$ cat src/rtl/mult_scalar_matrix_seq.sv
// Sequential signed scalar-by-matrix multiplier: one ROWS x COLS row per clock, start/busy/done handshake.
// Build option SATURATE_EN: overflowing elements clamp instead of wrapping.
module mult_scalar_matrix_seq #(
  parameter int unsigned DATA_W = 8,
  parameter int unsigned ROWS   = 5,
  parameter int unsigned COLS   = 5
) (
  input  logic                          clk,
  input  logic                          rst,
  input  logic                          start,
  input  logic [ROWS*COLS*DATA_W-1:0]   m_in,
  input  logic [DATA_W-1:0]             n,
  output logic [ROWS*COLS*DATA_W-1:0]   m_out,
  output logic                          busy,
  output logic                          done,
  output logic                          ovf,
  output logic [ROWS-1:0]               ovf_row
);

  localparam int unsigned ROW_W  = COLS * DATA_W;
  localparam int unsigned MAT_W  = ROWS * ROW_W;
  localparam int unsigned PROD_W = 2 * DATA_W;
  localparam int unsigned CNT_W  = (ROWS > 1) ? $clog2(ROWS) : 1;

  localparam logic [DATA_W-1:0] SAT_MAX = {1'b0, {(DATA_W-1){1'b1}}};
  localparam logic [DATA_W-1:0] SAT_MIN = {1'b1, {(DATA_W-1){1'b0}}};

  typedef enum logic {
    IDLE = 1'b0,
    RUN  = 1'b1
  } state_e;

  state_e                    state_q, state_d;
  logic [CNT_W-1:0]          row_cnt_q, row_cnt_d;
  logic [MAT_W-1:0]          m_lat_q, m_lat_d;
  logic signed [DATA_W-1:0]  n_lat_q, n_lat_d;
  logic [MAT_W-1:0]          m_out_q, m_out_d;
  logic                      busy_q, busy_d;
  logic                      done_q, done_d;
  logic                      ovf_q, ovf_d;
  logic [ROWS-1:0]           ovf_row_q, ovf_row_d;

  logic [ROW_W-1:0]          row_sel_c;
  logic [ROW_W-1:0]          row_res_c;
  logic                      row_ovf_c;

  // Multiply the row addressed by row_cnt_q; overflow when the product's upper bits are not a sign extension.
  always_comb begin : row_datapath
    logic signed [DATA_W-1:0] elem;
    logic signed [PROD_W-1:0] prod;
    logic                     el_ovf;
    row_sel_c = '0;
    row_res_c = '0;
    row_ovf_c = 1'b0;
    elem      = '0;
    prod      = '0;
    el_ovf    = 1'b0;
    for (int r = 0; r < ROWS; r++) begin
      if (row_cnt_q == CNT_W'(r)) begin
        row_sel_c = m_lat_q[(ROWS-r)*ROW_W-1 -: ROW_W];
      end
    end
    for (int c = 0; c < COLS; c++) begin
      elem   = row_sel_c[(COLS-1-c)*DATA_W +: DATA_W];
      prod   = PROD_W'(elem) * PROD_W'(n_lat_q);
      el_ovf = (prod[PROD_W-1:DATA_W-1] != '0) && (prod[PROD_W-1:DATA_W-1] != '1);
`ifdef SATURATE_EN
      row_res_c[(COLS-1-c)*DATA_W +: DATA_W] = el_ovf ? (prod[PROD_W-1] ? SAT_MIN : SAT_MAX)
                                                      : prod[DATA_W-1:0];
`else
      row_res_c[(COLS-1-c)*DATA_W +: DATA_W] = prod[DATA_W-1:0];
`endif
      row_ovf_c = row_ovf_c | el_ovf;
    end
  end

  // Next-state and registered-output logic.
  always_comb begin : fsm_next
    state_d   = state_q;
    row_cnt_d = row_cnt_q;
    m_lat_d   = m_lat_q;
    n_lat_d   = n_lat_q;
    m_out_d   = m_out_q;
    busy_d    = busy_q;
    done_d    = 1'b0;
    ovf_d     = ovf_q;
    ovf_row_d = ovf_row_q;
    case (state_q)
      IDLE: begin
        if (start) begin
          m_lat_d   = m_in;
          n_lat_d   = n;
          ovf_d     = 1'b0;
          ovf_row_d = '0;
          row_cnt_d = '0;
          busy_d    = 1'b1;
          state_d   = RUN;
        end
      end
      RUN: begin
        for (int r = 0; r < ROWS; r++) begin
          if (row_cnt_q == CNT_W'(r)) begin
            m_out_d[(ROWS-r)*ROW_W-1 -: ROW_W] = row_res_c;
            ovf_row_d[r]                       = row_ovf_c;
          end
        end
        ovf_d = ovf_q | row_ovf_c;
        if (row_cnt_q == CNT_W'(ROWS-1)) begin
          row_cnt_d = '0;
          busy_d    = 1'b0;
          done_d    = 1'b1;
          state_d   = IDLE;
        end else begin
          row_cnt_d = row_cnt_q + CNT_W'(1);
        end
      end
      default: begin
        state_d = IDLE;
      end
    endcase
  end

  always_ff @(posedge clk or negedge rst) begin
    if (!rst) begin
      state_q   <= IDLE;
      row_cnt_q <= '0;
      m_lat_q   <= '0;
      n_lat_q   <= '0;
      m_out_q   <= '0;
      busy_q    <= 1'b0;
      done_q    <= 1'b0;
      ovf_q     <= 1'b0;
      ovf_row_q <= '0;
    end else begin
      state_q   <= state_d;
      row_cnt_q <= row_cnt_d;
      m_lat_q   <= m_lat_d;
      n_lat_q   <= n_lat_d;
      m_out_q   <= m_out_d;
      busy_q    <= busy_d;
      done_q    <= done_d;
      ovf_q     <= ovf_d;
      ovf_row_q <= ovf_row_d;
    end
  end

  assign m_out   = m_out_q;
  assign busy    = busy_q;
  assign done    = done_q;
  assign ovf     = ovf_q;
  assign ovf_row = ovf_row_q;

endmodule

$ cat config.mk
export PLATFORM = asap7
export DESIGN_NAME = mult_scalar_matrix_seq
export DESIGN_NICKNAME = d
export VERILOG_FILES = /design/src/rtl/mult_scalar_matrix_seq.sv
export SDC_FILE = /design/constraint.sdc
export NUM_CORES = 2
export LEC_CHECK = 0
export BUFFER_PORTS_ARGS = -buffer_cell BUFx2_ASAP7_75t_R
export CAP_MARGIN = 20
export CORE_ASPECT_RATIO = 1.5
export CORE_MARGIN = 2
export CORE_UTILIZATION = 45
export CORNER = TC
export CTS_CLUSTER_SIZE = 20
export DETAILED_ROUTE_END_ITERATION = 8
export GPL_ROUTABILITY_DRIVEN = 0
export PLACE_DENSITY = 0.66
export SYNTH_ARGS = -nofsm -noshare
export SYNTH_HDL_FRONTEND = slang
export SYNTH_SLANG_ARGS = --single-unit
$ cat constraint.sdc
# times in ps, capacitances in fF
create_clock -name clk -period 2630 [get_ports clk]
set_input_delay 263 -clock clk [delete_from_list [all_inputs] [get_ports clk]]
set_output_delay 263 -clock clk [all_outputs]
set_load 2 [all_outputs]
---- After elaboration in Yosys (flattened, before gate mapping) ----
Index checks and enable logic that the tools add are counted.
word-level totals
  output and inout port bits .............. 208
  bits in registers ....................... 420
  word-level logic and storage cells ...... 91
  bits of input ports ..................... 211
operators by class
  $mul .................................... 5
  eq/ne operators ......................... 15
  muxes and demuxes ....................... 25
  reductions and logical operators ........ 22
  bitwise gates (word level) .............. 6
  add/subtract/negate cells ............... 1
operator list
  kind                                                    count
  two-way mux 40 bit                                      5
  multiplier 8 x 8 -> 16 bit                              5
  inequality test 9 bit (second input constant)           5
  nonzero test 9 bit                                      5
  AND reduction 2 bit                                     11
  two-way mux 1 bit                                       12
  inequality test 2 x 1 -> 1 bit (second input constant)  5
  one-hot mux 5 bit (2 select lines)                      1
  equality test 3 x 2 -> 1 bit (second input constant)    2
  two-way mux 3 bit                                       2
  one-hot mux 1 bit (2 select lines)                      3
  one-hot mux 3 bit (2 select lines)                      1
  logical AND 1 bit                                       5
  two-way mux 5 bit                                       1
  OR 1 bit                                                5
  adder 3 x 1 -> 3 bit (second input constant)            1
  equality test 3 x 1 -> 1 bit (second input constant)    1
  equality test 3 bit (second input constant)             1
  zero test 3 bit                                         1
  inequality test 2 bit (second input constant)           1
  NOT 1 bit                                               1

---- Logic depth before layout (Yosys ltp) ----
  depth after elaboration ................. 15
  gate-level depth with buffers ........... 31
  mapped depth without buffers ............ 27

---- Least setup slack after synthesis ----
OpenSTA, ideal clock, no wires.
  kind .................................... register to register
  start point ............................. reg row_cnt_q[0]
  end point ............................... reg ovf_q, in the netlist ovf
  buffers on the path ..................... 4
  setup slack ............................. 1,625.9 ps
  data required time ...................... 2,621.5 ps
  cell stages (with the launch flop) ...... 26
  arrival ................................. 995.6 ps
  library setup time ...................... 8.5 ps
  cells stage by stage .................... DFFASRHQNx1 BUFx2 BUFx2 BUFx2 AND2x2 AO21x1 OA22x2 OA222x2 BUFx2 OR2x2 FAx1 FAx1 INVx1 FAx1 INVx1 FAx1 OA211x2 OR2x2 AO211x2 AO221x1 OA211x2 XOR2x2 OR4x1 OA31x2 OR4x2 OA211x2
on the way
  word-level cells in the longest chain between the ends .. 15
  elaborated cells on any way between the ends .. 36
  classes of those cells .................. mul: 5; eq/ne: 9; mux: 6; bitwise: 5; reduce/logical: 11
ends and longest elaborated chain
  item                                                                RTL line  source
  start, declared                                                     34        logic [CNT_W-1:0] row_cnt_q, row_cnt_d;
  start signal, assigned                                              136       row_cnt_q <= row_cnt_d;
  zero test 3 bit                                                     59        if (row_cnt_q == CNT_W'(r)) begin
  two-way mux 40 bit (4 in a row)                                     59
  two-way mux 40 bit (*)                                              59
  multiplier 8 x 8 -> 16 bit                                          65        prod = PROD_W'(elem) * PROD_W'(n_lat_q);
  inequality test 9 bit / nonzero test 9 bit (equally long branches)  66        el_ovf = (prod[PROD_W-1:DATA_W-1] != '0) && (prod[PROD_W-1:DATA_W-1] != '1);
  logical AND 1 bit                                                   66
  OR 1 bit (3 in a row)                                               73        row_ovf_c = row_ovf_c | el_ovf;
  OR 1 bit (*)                                                        73
  OR 1 bit (*)                                                        107       ovf_d = ovf_q | row_ovf_c;
  one-hot mux 1 bit (2 select lines) (*)                              88        case (state_q)
  end signal, assigned                                                142       ovf_q <= ovf_d;
  end, declared                                                       40        logic ovf_q, ovf_d;
Every way passes the cells marked *; elsewhere a longest branch is shown, timed or not.
A chain may end at the register's enable or synchronous reset.

---- Worst setup path in the final report ----
  start point ............................. reg row_cnt_q[1]
  end point ............................... reg ovf_q, in the netlist ovf
Same word-level chain as after synthesis.

==> flow_summary.toml <==
[run_status]
run_status = "finished clean"

[logic_synthesis]
syn_area_per_cell_sq_um = 0.1342
ys_types = 45
syn-instance-count = 3279
ys_seq_elements = 420
netlist_area_sq_um = 439.9
synth_ff_type = "DFFASRHQNx1"
ys_seq_area_frac = 0.3619
synth_warnings = 1
ys_async_sr_fraction = 1.000

[clock_network]
cts-root-buf = "BUFx8"
cts_resized = 0
clk_latency_ps = 102
cts_setup_buffers = 0
cts.sinks = 420
hold_buffers = 0
htreeDepth = 1
clk_transition_reported_paths_ps = 16
cts_buffers = 25
cts_tree = "done"
cts_buffer_depth = 3

[detailed_routing]
wl_per_cell_microns = 2.520
firstDrtPassIters = 7
drc = 0
vias = 29490
routed_wirelength_microns = 10890
vias_per_cell = 6.826
drtAntennaViolNets = 0
drt_iter0_drc = 717

[floorplanning]
die_h_microns = 42.29
io_pins = 419
core_sq_um = 968.3
die_area_sq_um = 1249
die_w_microns = 29.53
std_cell_rows = 141
start_util = 0.4543

[global_route]
grt_overflow = 0
grt_start_max_net_pins = 118
grt_pass1_wl_microns = 16160
grt_pass1_vias = 26530
grt.total_usage = 0.1027

[worst_setup_path]
slowest_stage = "FAx1"
crit_required_ps = 2720
cp_top_family = "adder cells"
cp_common_cell = "FAx1"
ff2ff_path_depth = 21
crit_fanout = 38
critical_path_class = "reg2reg"
cp.depth = 21
cp_cell_sequence = "BUFx3, OR3x1, OA222x2, OA21x2, NOR2x1, MAJx2, FAx1, XOR2x2, FAx1, INVx1, FAx1, INVx1, FAx1, INVx1, FAx1, OR4x1, OR3x1, NOR3x1, OAI22x1, OR4x2, OA211x2"
cp_data_arrival_time_ps = 1214
regToRegSetupSlack_ps = 1506
crit_buf_inv = 4
crit_path_end_kind = "flip-flop"
crit_path_start_kind = "flip-flop"
critPathMaxStageDelay_ps = 164

[layout]
layout-drive-gt1-share = 0.3373
finalNetCount = 4404
diodes = 0
synthToLayoutAreaGrowth_pct = 12.29
final_util = 0.5101
design_area_sq_um = 494.0

[sta]
fin_setup_tns_ps = 0
slew_headroom = 0.1218
setup_viol = 0
finalCritPeriodShare = 0.4274
skew_ps = 12.93
layout_min_cycle_time_ps = 1124
slew_viol_final = 0
fmax_mhz = 889.7
layout_setup_ws_ps = 1506
final_hold_viol_count = 0
tightest_slew_ps = 281.0
rsz0062_at_grt = "no"

[min_path]
hold_path_class = "reg2reg"
min_path_cells = 2

[place]
dp_hpwl_microns = 8489
placed_cell_area_sq_um = 485.3
dp_slack_ps = 1515
portBuffers = 418

[flow_run]
drv_cap = 0
[tightest hold or removal path, stage by stage, from the launching register on]
cell and delay (ps):
DFFASRHQNx1 52, INVx1 10, AO21x1 21
[worst paths after layout]
check / startpoint / to
hold reg to reg: m_out[157]$_DFFE_PN0P_ / m_out[157]$_DFFE_PN0P_
min in group asynchronous: rst / m_out[132]$_DFFE_PN0P_
setup reg to reg: row_cnt_q[1]$_DFFE_PN0P_ / ovf$_DFFE_PN0P_
setup / recovery: row_cnt_q[1]$_DFFE_PN0P_ / ovf$_DFFE_PN0P_
hold / removal: m_out[157]$_DFFE_PN0P_ / m_out[157]$_DFFE_PN0P_
max in group asynchronous: rst / m_lat_q[141]$_DFFE_PN0P_
[layer usage]
layer  GRT usage  routed length (microns)  share of wire  up-vias
M3        0.2146                     5440           0.50     1813
M7             0                        0              0        -
M5       0.01421                      210          0.019        0
M4       0.03270                     1303           0.12      141
M1             -                        -              -    10520
M6             0                        0              0        0
M2        0.2389                     3931           0.36    17010
[state kept, by name, indices dropped and copies added, names as in the netlist]
signal	count
ovf_row	5
m_out	200
m_lat_q	200
busy	1
row_cnt_q	3
n_lat_q	8
state_q	1
ovf	1
done	1
[Yosys cell counts, types with 12 or more instances]
master | count | area share
INVx1 | 555 | 0.055
DFFASRHQNx1 | 420 | 0.36
NOR2x1 | 383 | 0.076
AO21x1 | 304 | 0.060
FAx1 | 228 | 0.11
OA21x2 | 195 | 0.045
BUFx2 | 190 | 0.031
NAND2x1 | 165 | 0.033
AND2x2 | 163 | 0.032
XNOR2x2 | 142 | 0.052
OR2x2 | 136 | 0.027
MAJx2 | 65 | 0.019
XOR2x2 | 58 | 0.021
AND3x1 | 49 | 0.0097
OR3x1 | 45 | 0.0089
OA222x2 | 31 | 0.012
OA22x2 | 28 | 0.0093
OA211x2 | 17 | 0.0045
BUFx3 | 12 | 0.0024
XNOR2x1 | 12 | 0.0048
[through the flow]
| step | cells | hold WS [ps] |
|---|---|---|
| after floorplan | 3698 | 67.47 |
| final | 4320 | 69.48 |
| after global placement | 4290 | 69.77 |
| after detailed placement | 4290 | 69.89 |
| after CTS | 4319 | 69.68 |
| after global routing | 4320 | 71.79 |
[kinds of logic after synthesis]
logic type               count (synthesis)  synth area share
buffers and inverters                  770           0.09416
adder cells (fa/ha/maj)                293            0.1252
XOR/XNOR                               216           0.07928
AND/OR/NAND/NOR                        969            0.1948
flip-flops                             420            0.3619
other                                    1        0.00009943
AO/OA/AOI/OAI                          610            0.1446
[layout make-up]
class                      count  area (sq um)
clock buffer                  26         7.757
clock inverter                 3        0.4957
fill                        5211         474.3
inverter                     557         24.49
multi-input combinational   2088         239.2
sequential                   420         159.2
tap                          353         10.29
tie                          420         18.37
timing repair buffer         453         34.10
[cell usage in the layout, fill, tap and decap left out, types with 3 or more instances in the layout]
master	count
NOR3x1	3
FAx1	228
AO21x1	304
XOR2x1	4
AND5x1	4
AND2x2	163
BUFx16f	22
BUFx8	5
OA22x2	28
TIEHIx1	420
AND4x1	4
XNOR2x2	142
XNOR2x1	12
AND3x1	49
INVx1	554
OA31x2	3
OAI22x1	10
OA211x2	17
NOR2x1	383
DFFASRHQNx1	420
AO211x2	4
BUFx2	417
AOI21x1	9
OA221x2	4
NAND2x1	165
BUFx3	32
XOR2x2	58
OR3x1	45
MAJx2	65
OA21x2	195
OR4x1	9
OA222x2	31
OR2x2	136
Power is left out: the tool's default activity adds up to more than one toggle a clock period on the data nets, which glitch-free logic cannot reach.
